`src/rtl/rv_fifo.sv`:
```
// Elastic valid/ready FIFO with explicit occupancy count, almost-full watermark and sync flush.
// Define RV_FIFO_BYPASS_EN for fall-through on empty (combinational in->out path).
module rv_fifo #(
  parameter int DW     = 32,
  parameter int DEPTH  = 4,
  parameter int AF_LVL = DEPTH-1
) (
  input  logic                         clk,
  input  logic                         rst_n,
  input  logic                         flush,
  input  logic                         in_valid,
  output logic                         in_ready,
  input  logic [DW-1:0]                in_data,
  output logic                         out_valid,
  input  logic                         out_ready,
  output logic [DW-1:0]                out_data,
  output logic [$clog2(DEPTH+1)-1:0]   count,
  output logic                         almost_full
);
  localparam int PW = $clog2(DEPTH);
  localparam int CW = $clog2(DEPTH+1);
  localparam logic [CW-1:0] FULL_CNT = CW'(DEPTH);
  localparam logic [CW-1:0] AF_CNT   = CW'(AF_LVL);

  logic [PW-1:0] wr_ptr_q, wr_ptr_d, rd_ptr_q, rd_ptr_d;
  logic [CW-1:0] count_q, count_d;
  logic [DW-1:0] mem [DEPTH];
  logic          push, pop, stored;

  assign stored   = (count_q != '0);
  // in_ready looks only at registered occupancy, so out_ready never reaches it.
  assign in_ready = (count_q != FULL_CNT);

`ifdef RV_FIFO_BYPASS_EN
  logic bypass;
  assign bypass    = !stored && in_valid;
  assign out_valid = stored || in_valid;
  assign out_data  = stored ? mem[rd_ptr_q] : (in_valid ? in_data : '0);
  // A beat taken straight through while empty is never written.
  assign push      = in_valid && in_ready && !(bypass && out_ready);
`else
  assign out_valid = stored;
  assign out_data  = stored ? mem[rd_ptr_q] : '0;
  assign push      = in_valid && in_ready;
`endif
  assign pop = stored && out_ready;

  always_comb begin
    wr_ptr_d = wr_ptr_q;
    rd_ptr_d = rd_ptr_q;
    count_d  = count_q;
    if (flush) begin
      wr_ptr_d = '0;
      rd_ptr_d = '0;
      count_d  = '0;
    end else begin
      if (push) wr_ptr_d = wr_ptr_q + 1'b1;
      if (pop)  rd_ptr_d = rd_ptr_q + 1'b1;
      case ({push, pop})
        2'b10:   count_d = count_q + 1'b1;
        2'b01:   count_d = count_q - 1'b1;
        default: count_d = count_q;
      endcase
    end
  end

  always_ff @(posedge clk or negedge rst_n) begin
    if (!rst_n) begin
      wr_ptr_q <= '0;
      rd_ptr_q <= '0;
      count_q  <= '0;
    end else begin
      wr_ptr_q <= wr_ptr_d;
      rd_ptr_q <= rd_ptr_d;
      count_q  <= count_d;
    end
  end

  always_ff @(posedge clk) begin
    if (push && !flush) mem[wr_ptr_q] <= in_data;
  end

  assign count       = count_q;
  assign almost_full = (count_q >= AF_CNT);
endmodule
```
`config.mk`:
```
export PLATFORM = asap7
export DESIGN_NAME = rv_fifo
export DESIGN_NICKNAME = d
export VERILOG_FILES = /design/src/rtl/rv_fifo.sv
export SDC_FILE = /design/constraint.sdc
export NUM_CORES = 1
export LEC_CHECK = 0
export ABC_AREA = 1
export CORE_ASPECT_RATIO = 0.8
export CORE_MARGIN = 3
export CORE_UTILIZATION = 45
export CORNER = BC
export CTS_CLUSTER_DIAMETER = 10
export DETAILED_ROUTE_END_ITERATION = 6
export DONT_BUFFER_PORTS = 1
export PLACE_DENSITY = 0.62
export SLEW_MARGIN = 0
export SYNTH_ARGS = -nofsm -noshare
export SYNTH_HDL_FRONTEND = slang
export SYNTH_SLANG_ARGS = --single-unit
export TNS_END_PERCENT = 30
```
`constraint.sdc`:
```
# times in ps, capacitances in fF
create_clock -name clk -period 460 [get_ports clk]
set_clock_uncertainty 10 [all_clocks]
set_input_delay 69 -clock clk [delete_from_list [all_inputs] [get_ports clk]]
set_output_delay 69 -clock clk [all_outputs]
set_load 0.5 [all_outputs]
```
# --- Word level (Yosys, flattened, before mapping) ---
# Memories as Yosys holds them, arrays and structs flattened.
# Index checks and enable logic that the tools add are counted.
totals:
  register_bits: 7
  latchBits: 0
  ram_bits: 128
  romBits: 0
  input_bits: 37
  out_inout_bits: 38
  elab_cells: 29
  n_memories: 1
mem_list:
  columns: ["name", "words", "word_bits", "read_ports", "rd_clocked_by_memory_dff", "write_ports", "line", "source"]
  rows:
  - ["mem", 4, 32, 1, 0, 1, "27", "logic [DW-1:0] mem [DEPTH];"]
classes:
  addsub: 4
  n_mul: 0
  div_mod_pow: 0
  order_cmp: 1
  eq_ne: 3
  shifts: 0
  muxes: 9
  n_bitwise: 0
  reduce_logical: 8
op_table:
  columns: ["cell", "n"]
  rows:
  - ["2-to-1 mux 32 bit", 1]
  - ["2-to-1 mux 2 bit", 4]
  - ["case mux 3 bit (2 select lines)", 1]
  - ["nonzero test 3 bit", 2]
  - ["adder 2 x 1 -> 2 bit, second input constant", 2]
  - ["nonzero test 2 bit", 2]
  - ["adder 3 x 1 -> 3 bit, second input constant", 1]
  - ["greater-or-equal comparator 3 x 2 -> 1 bit, second input constant", 1]
  - ["logical AND 1 bit", 3]
  - ["2-to-1 mux 3 bit", 1]
  - ["!= test 3 bit, second input constant", 1]
  - ["subtractor 3 x 1 -> 3 bit, second input constant", 1]
  - ["equality test 2 x 1 -> 1 bit, second input constant", 1]
  - ["equality test 2 bit, second input constant", 1]
  - ["2-to-1 mux 1 bit", 2]
  - ["logical NOT 1 bit", 1]

# --- Logic depth before layout (Yosys ltp) ---
# Gate-level depths: netlist of run 1.
logic_depth:
  ltp_word: 5
  depth_mapped: 8
  depth_no_buf: 6

# --- Worst setup path after synthesis of run 1 ---
# OpenSTA, ideal clock, no wires.
synth_path:
  kind: "reg2out"
  startpoint: "register count_q[0] (netlist: count[0])"
  endpoint: "output port out_data[10]"
  arrival_time_ps: 149.5
  required_ps: 381.0
  setup_slack_ps: 231.5
  path_stages_with_launch: 5
  path_buffers: 1
  path_cell_list: "DFFASRHQNx1 -> NAND2x2 -> NOR2x1 -> BUFx2 -> AOI21x1"
synth_via:
  elab_chain_len: 2
synth_rtl:
  columns: ["element", "line", "source"]
  rows:
  - ["start: declaration", "26", "logic [CW-1:0] count_q, count_d;"]
  - ["start signal: assignment", "75", "count_q <= count_d;"]
  - ["nonzero test 3 bit", "30", "assign stored = (count_q != '0);"]
  - ["2-to-1 mux 32 bit", "43", "assign out_data = stored ? mem[rd_ptr_q] : '0;"]
  - ["end: declaration", "16", "output logic [DW-1:0] out_data,"]
# Every way passes these cells.

# --- Worst setup path after layout of run 1 ---
layout_path:
  startpoint: "register rd_ptr_q[0]"
  endpoint: "output port out_data[23]"
layout_via:
  elab_chain_len: 2
layout_rtl:
  columns: ["element", "line", "source"]
  rows:
  - ["start: declaration", "25", "logic [PW-1:0] wr_ptr_q, wr_ptr_d, rd_ptr_q, rd_ptr_d;"]
  - ["start signal: assignment", "74", "rd_ptr_q <= rd_ptr_d;"]
  - ["memory (4 x 32 bit)", null, null]
  - ["2-to-1 mux 32 bit", "43", null]
# Every way passes these cells.

==> summary.md, run 1 <==
| Metric | Value |
|---|---|
| Initial Util | ~47% |
| Main synth FF type | DFFHQNx1 |
| Run status | completed |
| Drt pass-1 iters | 4 |
| Core Util, Final | about 51% |
| Clock Sinks | about 140 |
| Cell mode on critical path | AO21x1 |
| GRT overflow | 0 |
| Non-filler cells, final | around 800 |
| Clk pwr share | 26.7% |
| Power consumption | between 1.5 and 2 mW |
| Largest net degree at the start of global routing | between 60 and 70 |
| Count of cell types in the netlist | 25 |
| Tmin final | between 300 and 400 ps |
| Overall routing resource usage | under 10% |
| Nets | between 700 and 800 |
| DR DRC count | 0 |
| Highest Clock Rate | a little under 3000 MHz |
| Number of global-route vias before repair | between 5000 and 6000 |
| Fin. Hold Viols | 0 |
| M4 wire len | 154 um |
| IO buf count | 0 |
| Routability-driven placement congestion ratio | roughly 0.51 |
| Crit Path Category | flop to primary output |
| Layout overhead on the synthesized area | 8.34% |
| Static leakage | a little under 60 nW |
| Int Pwr | between 1 and 1.5 mW |
| Seq cells post-synth | roughly 140 |
| First-pass GRT wire length | 2.77 mm |
| Antenna viol nets, final | 0 |
| Slew @ Worst Pin | between 200 and 300 ps |
| Clk buf depth | 2 |
| Register area | ~40 um2 |
| Async set-reset flop share out of synthesis | 5.19% |
| Reg-to-Reg End | mem[0][31] |
| Die W | approximately 22 um |
| Vias | 5628 |
| Clock-pin slew on the worst setup and hold paths | around 11 ps |
| Top post-synthesis cells by area | DFFHQNx1 42%, OA21x2 15%, NAND2x1 13% |
| Final wirelength | around 1.8 mm |
| Ports | 75 |
| Sw frac | 27.6% |
| Htree depth | 4 |
| Relative slew slack | between 10% and 20% |
| Crit-path cells | INVx2, AO21x1, AO21x1, AOI21x1 |
| Unrepaired setup endpoints after global routing | no |
| Setup crit end kind | primary output |
| Max Slew Vio Count | 0 |
| Simple-gate share of the synthesized area | between 10% and 20% |
| Yosys top cell by area | DFFHQNx1 |
| Count leader, synth | NAND2x1 |
| Via density | a little over 7 |
| Hold wc startpoint | flush |
| Postcts setup bufs | 0 |
| Hold Buf Count CTS | 34 |
| Complex-gate fraction of the synthesized area | between 30% and 40% |
| Synth Cell Area | between 80 and 90 um2 |
| Fillers | between 900 and 1000 |
| Post-Synthesis Cells | 655 |
| Reg power frac | a little under half |
| Post-DP HPWL | between 1 and 1.5 mm |
| Root buffer cell | BUFx4 |
| Hold Crit Class | input port to flop |
| Largest family of logic cells by synthesized area | compound AO/OA/AOI/OAI gates |
| R2r setup slk | about 160 ps |
| End point of the critical path | out_data[23] |
| Iter 0 DRT Violations | ~130 |
| P_sw | approximately 0.47 mW |
| RR Startpoint | count[0] |
| Multi-input gate area | ~44 um2 |
| CP delay by family, top | compound AO/OA/AOI/OAI gates |
| Comb pwr share | roughly 28% |
| Final worst-path cycle share | 73.5% |
| Worst Reg-to-Reg Cells | 5 |
| Die ar. | approximately 400 um2 |
| Hold Slack | approximately 3.7 ps |
| DRT M2 WL | ~760 um |
| Setup TNS | 0 ps |
| Placed Cells incl. Taps | approximately 700 |
| Critical Path AT | between 200 and 300 ps |
| Post-synthesis xor/xnor area fraction | less than 1% |
| FP Rows | 45 |
| Synth cell count leaders | 134 x NAND2x1, 130 x AO21x1, 130 x OA21x2 |
| Post-synthesis adder-cell area fraction | 0% |
| Share of layout cells above drive strength 1 | about 32% |
| Max cap viols | 0 |
| Critical Path Source Type | flop |
| Cell count along the critical path | 4 |
| Endpoints failing setup | 0 |
| Maximum vdd drop | ~5.3 mV |
| Crit path buffers/inverters | 1 |
| CP required | between 300 and 400 ps |
| Crit. Startpoint | rd_ptr_q[0] |
| M3 routed WL | around 810 um |
| Syn Area/Cell | 0.136 um2 |
| Post_cts resized | 0 |
| Synth warn | 1 |
| Clock buffer count from CTS | 17 |
| Post-synthesis sequential area ratio | about 45% |
| Die H | 18.6 um |
| Synth top area share | 42.0% |
| Wire length per cell | 2.31 um |
| CTS tree | built |
| Antenna cells | 0 |
| Slowest stage delay, CP | about 60 ps |
| Core ar. | between 150 and 200 um2 |
| Slowest CP cell | INVx2 |
| Clock Latency Late Sink | 62 ps |
| Crit path max fanout | between 60 and 70 |
| Pwr Density | between 15000 and 20000 nW/um2 |
-- through the flow --
step / worst slack [ps] / area [um2]
after floorplan: 231 / 89.1
after global placement: 172 / 88.0
after detailed placement: 170 / 88.0
after CTS: 128 / 95.4
after global routing: 107 / 96.2
final: 122 / 96.2
-- routing by layer --
metal,part of all wire [%],up-vias,global-route usage (%)
M1,-,2267,-
M2,42,3063,12.0
M3,45,228,9.76
M4,8.5,68,2.51
M5,4.4,2,2.12
M6,0.17,0,0
M7,0,-,0
-- power groups by stage --
stage / sequential (mW) / combinational (mW) / clock (mW)
floorplan: 0.765 / 0.432 / 0
global placement: 0.771 / 0.462 / 0
detailed placement: 0.773 / 0.467 / 0
CTS: 0.760 / 0.480 / 0.456
global route: 0.767 / 0.505 / 0.471
finish: 0.760 / 0.476 / 0.451
-- how the worst min path moves through the flow --
stage / slack, ps / depth (start not counted) / end
6_report: 4 / 2 / wr_ptr_q[1]
5_1_grt: 0.4 / 2 / wr_ptr_q[1]
3_3_place_gp: 34 / 2 / mem[2][5]
4_1_cts: 0.08 / 1 / mem[3][28]
3_5_place_dp: 34 / 2 / mem[3][10]
2_1_floorplan: 33 / 2 / mem[2][10]
-- layout by cell type (no fill, tap or decap), drive strengths merged, types with 2 or more instances in the layout --
cell type and instances:
NAND2 136, AOI21 35, NOR2 7, DFFASRHQN 7
OA21 130, TIEHI 7, OR4 2, AND2 3
BUF 80, OAI21 5, AND3 3, INV 13
NAND3 3, DFFHQN 128, AO21 130
-- final cells by class --
| type | count | area share (%) |
|---|---|---|
| clock buffer | 28 | 5.05 |
| clock inverter | 1 | 0.0758 |
| multi-input combinational | 457 | 45.6 |
| inverter | 12 | 0.591 |
| sequential | 135 | 41.5 |
| tie | 7 | 0.318 |
| timing repair buffer | 52 | 4.11 |
| tap | 90 | 2.73 |
-- kinds of logic after synthesis --
family / Yosys count
AO/OA/AOI/OAI: 300
XOR/XNOR: 1
buffers and inverters: 62
flip-flops: 135
other: 1
AND/OR/NAND/NOR: 156
-- state kept, by name, summed over array words and instances (netlist names) --
name	cells
count	3
rd_ptr_q	2
mem	128
wr_ptr_q	2
Note: power is estimated with default switching activity, not from simulation.
==> inputs of run 2 (changes only) <==
- PLACE_DENSITY: 0.62 -> 0.64
- clock period: 460 -> 280 ps (I/O delays scaled with it)
==> summary.md, run 2 (same netlist as run 1, synthesis figures left out) <==
| Metric | Value |
|---|---|
| Setup TNS | 0 ps (unchanged) |
| Finished Cell Area | 106 um2 (was 96.2 um2) |
| Int Pwr | 2.21 mW (was 1.22 mW) |
| Htree depth | 4 (unchanged) |
| Comb pwr share | 28.7% (was 28.2%) |
| RR Startpoint | count[0] (unchanged) |
| Commonest non-fill, non-tap cell in the layout | BUFx2 (was NAND2x1) |
| Wire length per cell | 2.09 um (was 2.31 um) |
| Iter 0 DRT Violations | 106 (was 128) |
| Sw frac | 26.8% (was 27.6%) |
| Antenna viol nets, final | 0 (unchanged) |
| Non-filler cells, final | 890 (was 782) |
| Slew @ Worst Pin | 92.9 ps (was 269 ps) |
| Crit. Startpoint | rd_ptr_q[0] (unchanged) |
| DR DRC count | 0 (unchanged) |
| Clock Sinks | 135 (unchanged) |
| Placed Cells incl. Taps | 719 (was 708) |
| Tmin final | 268 ps |
| First-pass GRT wire length | 2.93 mm (was 2.77 mm) |
| Core ar. | 190 um2 (unchanged) |
| Fin. Hold Viols | 0 (unchanged) |
| Clk buf depth | 2 (unchanged) |
| Ports | 75 (unchanged) |
| Most frequent cells in the layout | 140 x BUFx2, 133 x NAND2x1, 130 x AO21x1, 130 x OA21x2, 128 x DFFHQNx1 (was 133 x NAND2x1, 130 x AO21x1, 130 x OA21x2, 128 x DFFHQNx1, 48 x BUFx2) |
| Final worst-path cycle share | between 90% and 100% |
| Post_cts resized | 0 (unchanged) |
| DRT M2 WL | 737 um (was 759 um) |
| Critical Path Source Type | flop (unchanged) |
| Core Util, Final | 55.6% (was 50.6%) |
| CP required | 228 ps (was 381 ps) |
| Hold Slack | 2.54 ps (was 3.68 ps) |
| Overall routing resource usage | 5.61% (was 5.38%) |
| Static leakage | 66.1 nW (was 57.6 nW) |
| IO buf count | 0 (unchanged) |
| Biggest register | mem (unchanged) |
| Crit Path Category | flop to primary output (unchanged) |
| PnR worst setup slack | 11.7 ps (was 122 ps) |
| M3 routed WL | 877 um (was 807 um) |
| GRT overflow | 0 (unchanged) |
| Crit path max fanout | 36 (was 66) |
| P_sw | 0.812 mW (was 0.466 mW) |
| M4 wire len | 162 um (was 154 um) |
| Root buffer cell | BUFx4 (unchanged) |
| Drt pass-1 iters | 4 (unchanged) |
| Share of layout cells above drive strength 1 | 41.3% (was 32.1%) |
| Die W | 21.7 um (unchanged) |
| Power consumption | 3.02 mW (was 1.69 mW) |
| Highest Clock Rate | around 3700 MHz |
| Antenna cells | 0 (unchanged) |
| Vias | 6179 (was 5628) |
| Number of flip-flops in the largest register | 128 (unchanged) |
| Post-DP HPWL | 1.19 mm (was 1.15 mm) |
| CTS tree | built (unchanged) |
| Die H | 18.6 um (unchanged) |
| Clock Latency Late Sink | 62 ps (about the same) |
| Clock-pin slew on the worst setup and hold paths | 11 ps (about the same) |
| Number of global-route vias before repair | 5776 (was 5144) |
| Fillers | 905 (was 927) |
| Max cap viols | 0 (unchanged) |
| Placed instance area | 89.3 um2 (was 88.0 um2) |
| End point of the critical path | out_data[15] (was out_data[23]) |
| Max Slew Vio Count | 0 (unchanged) |
| Relative slew slack | 71.0% (was 15.9%) |
| Initial Util | 46.7% (unchanged) |
| Hold Crit Class | input port to flop (unchanged) |
| Endpoints failing setup | 0 (unchanged) |
| Nets | 824 (was 719) |
| Die ar. | 403 um2 (unchanged) |
| Critical Path AT | 216 ps (was 259 ps) |
| Final wirelength | 1.86 mm (was 1.80 mm) |
| Layout overhead on the synthesized area | 19.1% (was 8.34%) |
| FP Rows | 45 (unchanged) |
| Setup crit end kind | primary output (unchanged) |
| Clock buffer count from CTS | 17 (unchanged) |
| Pwr Density | 28600 nW/um2 (was 17500 nW/um2) |
| Run status | completed (unchanged) |
| Maximum vdd drop | 9.26 mV (was 5.28 mV) |
| Via density | 6.94 (was 7.20) |
| Reg power frac | 41.2% (was 45.1%) |
| Largest net degree at the start of global routing | 53 (was 67) |
| R2r setup slk | 35 ps (was 158 ps) |
| Worst Reg-to-Reg Cells | 8 (was 5) |
| Place WS | 43.2 ps (was 170 ps) |
| Reg-to-Reg End | mem[2][16] (was mem[0][31]) |
| Clk pwr share | 30.1% (was 26.7%) |
| Routability-driven placement congestion ratio | 0.503 (was 0.508) |
run 2: how the worst min path moves through the flow:
stage / slack, ps / end / start / depth (start not counted)
after floorplan: 15 / count[0] / rst_n / 0
after global placement: 16 / wr_ptr_q[0] / rst_n / 0
after detailed placement: 15 / wr_ptr_q[0] / rst_n / 0
after CTS: 0.02 / mem[2][18] / in_data[18] / 3
after global routing: 0.04 / mem[2][21] / in_data[21] / 3
final: 3 / mem[3][23] / in_data[23] / 3
run 2: power groups by stage:
stage	Clock [mW]	Sequential, mW	Combinational, mW
finish	0.910	1.25	0.867
CTS	0.915	1.25	0.870
global route	0.939	1.26	0.917
global placement	0	1.27	0.761
detailed placement	0	1.27	0.769
floorplan	0	1.26	0.709
run 2: timing repair:
action                                 CTS  global route
setup buffers                            0             2
setup endpoints to repair                0             3
endpoints found under the hold margin  142            13
hold buffers                           131             6
run 2: per-layer routing:
layer / vias to the layer above / share of wire [%] / global-route usage, %
M7: - / 0 / 0
M6: 0 / 0 / 0
M5: 0 / 4.3 / 1.97
M4: 66 / 8.7 / 2.48
M3: 277 / 47 / 10.8
M2: 3356 / 40 / 12.1
M1: 2480 / - / -
run 2: worst max-delay path, cell delays in order (launching register included):
cell	delay [ps]
DFFASRHQNx1	48
INVx2	8
BUFx3	30
AO21x1	28
AO21x1	17
AOI21x1	11
run 2: area by class of cell:
| type | instances | area (um2) | share of cell area, % |
|---|---|---|---|
| Tap cell | 90 | 2.62 | 2.48 |
| Clock buffer | 31 | 6.21 | 5.87 |
| Clock inverter | 1 | 0.0729 | 0.0689 |
| Inverter | 12 | 0.569 | 0.538 |
| Tie cell | 7 | 0.306 | 0.289 |
| Multi-Input combinational cell | 457 | 43.9 | 41.5 |
| Timing Repair Buffer | 157 | 12.1 | 11.5 |
| Sequential cell | 135 | 40.0 | 37.8 |
==> inputs of run 3 (changes only) <==
- CAP_MARGIN: default -> 5
- MAX_ROUTING_LAYER: default -> M5
==> summary.md, run 3 (same netlist as run 1, synthesis figures left out) <==
| Metric | Value |
|---|---|
| Run status | completed (unchanged) |
| Share of layout cells above drive strength 1 | 41.5% (was 41.3%) |
| Vias | 6258 (was 6179) |
| Non-filler cells, final | 893 (was 890) |
| Layout overhead on the synthesized area | 18.9% (was 19.1%) |
| CTS tree | built (unchanged) |
| Number of global-route vias before repair | 5855 (was 5776) |
| Setup TNS | 0 ps (unchanged) |
| Largest net degree at the start of global routing | 53 (unchanged) |
| Static leakage | 65.7 nW (was 66.1 nW) |
| Hold Crit Class | input port to flop (unchanged) |
| Worst Reg-to-Reg Cells | 7 (was 8) |
| Die ar. | 403 um2 (unchanged) |
| Initial Util | 46.7% (unchanged) |
| Fillers | 910 (was 905) |
| Number of flip-flops in the largest register | 128 (unchanged) |
| Final worst-path cycle share | 95.9% (was 95.8%) |
| Biggest register | mem (unchanged) |
| Relative slew slack | 65.1% (was 71.0%) |
| Wire length per cell | 2.14 um (was 2.09 um) |
| Ports | 75 (unchanged) |
| DR DRC count | 0 (unchanged) |
| Overall routing resource usage | 7.39% (was 5.61%) |
| Core Util, Final | 55.5% (was 55.6%) |
| FP Rows | 45 (unchanged) |
| Fin. Hold Viols | 0 (unchanged) |
| Worst Hold Path Cells | 3 (unchanged) |
| Commonest non-fill, non-tap cell in the layout | BUFx2 (unchanged) |
| Clock Sinks | 135 (unchanged) |
| Die W | 21.7 um (unchanged) |
| GRT overflow | 0 (unchanged) |
| IO buf count | 0 (unchanged) |
| Crit path max fanout | 36 (unchanged) |
| Root buffer cell | BUFx4 (unchanged) |
| Clk buf depth | 2 (unchanged) |
| Max cap viols | 0 (unchanged) |
| Antenna cells | 0 (unchanged) |
| Routability-driven placement congestion ratio | 0.542 (was 0.503) |
| Critical Path AT | 217 ps (was 216 ps) |
| Placed Cells incl. Taps | 718 (was 719) |
| Pwr Density | 28200 nW/um2 (was 28600 nW/um2) |
| Clock buffer count from CTS | 17 (unchanged) |
| PnR worst setup slack | 11.4 ps (was 11.7 ps) |
| Most frequent cells in the layout | 141 x BUFx2, 133 x NAND2x1, 130 x AO21x1, 130 x OA21x2, 128 x DFFHQNx1 (was 140 x BUFx2, 133 x NAND2x1, 130 x AO21x1, 130 x OA21x2, 128 x DFFHQNx1) |
| Drt pass-1 iters | 4 (unchanged) |
| Critical Path Source Type | flop (unchanged) |
| Iter 0 DRT Violations | 135 (was 106) |
| Nets | 828 (was 824) |
| Slew @ Worst Pin | 112 ps (was 92.9 ps) |
| Antenna viol nets, final | 0 (unchanged) |
| Endpoints failing setup | 0 (unchanged) |
| CP required | 228 ps (about the same) |
| Max Slew Vio Count | 0 (unchanged) |
| Setup crit end kind | primary output (unchanged) |
| Htree depth | 4 (unchanged) |
| Via density | 7.01 (was 6.94) |
| Clock Latency Late Sink | 62 ps (about the same) |
| Clock-pin slew on the worst setup and hold paths | 11 ps (about the same) |
| Highest Clock Rate | 3720 MHz (was 3730 MHz) |
| Tmin final | 269 ps (was 268 ps) |
| Post-DP HPWL | 1.22 mm (was 1.19 mm) |
| Die H | 18.6 um (unchanged) |
| Power consumption | 2.98 mW (was 3.02 mW) |
| Crit Path Category | flop to primary output (unchanged) |
| Place WS | 44.8 ps (was 43.2 ps) |
| Core ar. | 190 um2 (unchanged) |
| First-pass GRT wire length | 3.01 mm (was 2.93 mm) |
| Final wirelength | 1.91 mm (was 1.86 mm) |
| Maximum vdd drop | 11.9 mV (was 9.26 mV) |
run 3: changes by cell type in the layout (fill, tap and decap cells not counted), sizes merged:
cell,change
BUF,-4
INV,+7
run 3: metal layers:
metal / track usage (%) / vias to the layer above / routed length [um]
M1: - / 2487 / -
M7: - / - / 0
M6: - / 0 / 0
M4: 2.34 / 67 / 162
M5: 1.69 / 0 / 78
M3: 11.3 / 325 / 912
M2: 12.3 / 3379 / 759
run 3: what timing repair did:
item	4_1_cts	5_1_grt
setup endpoints to repair	0	4
resized for setup	0	1
setup buffers	0	3
endpoints found under the hold margin	142	25
hold buffers	130	11
run 3: critical path, stage by stage (launching register included):
cell         delay (ps)
DFFASRHQNx1          48
INVx2                 8
BUFx3                31
AO21x1               27
AO21x1               18
AOI21x1              11
run 3: per-stage QoR:
step           hold WS [ps]  instance area (um2)
5_1_grt               0.209                  106
4_1_cts               0.155                  105
3_3_place_gp           15.5                 89.2
3_5_place_dp           15.5                 89.2
2_1_floorplan          15.1                 89.1
6_report               2.51                  106
run 3: final timing paths:
path	startpoint	slack, ps	endpoint
worst max-delay path	rd_ptr_q[0]	11	out_data[3]
worst max register to register	count[0]	18	mem[0][14]
max in group asynchronous	rst_n	231	rd_ptr_q[1]
min in group asynchronous	rst_n	12	count[0]
worst min register to register	mem[1][15]	35	mem[1][15]
worst min-delay path	in_data[28]	3	mem[1][28]
run 3: area by class of cell:
| class | count | area [um2] | share of cell area (%) |
|---|---|---|---|
| multi-input cells | 457 | 43.9 | 41.5 |
| flip-flops and latches | 135 | 40.0 | 37.8 |
| repair buffers | 161 | 12.4 | 11.7 |
| clock buffers | 23 | 5.26 | 4.98 |
| well taps | 90 | 2.62 | 2.48 |
| clock inverters | 8 | 0.612 | 0.580 |
| inverters | 12 | 0.569 | 0.538 |
| tie cells | 7 | 0.306 | 0.290 |
run 3: report_power, final:
group / switching (mW) / internal [mW]
logic: 0.366 / 0.501
registers: 0.153 / 1.10
clock network: 0.310 / 0.550
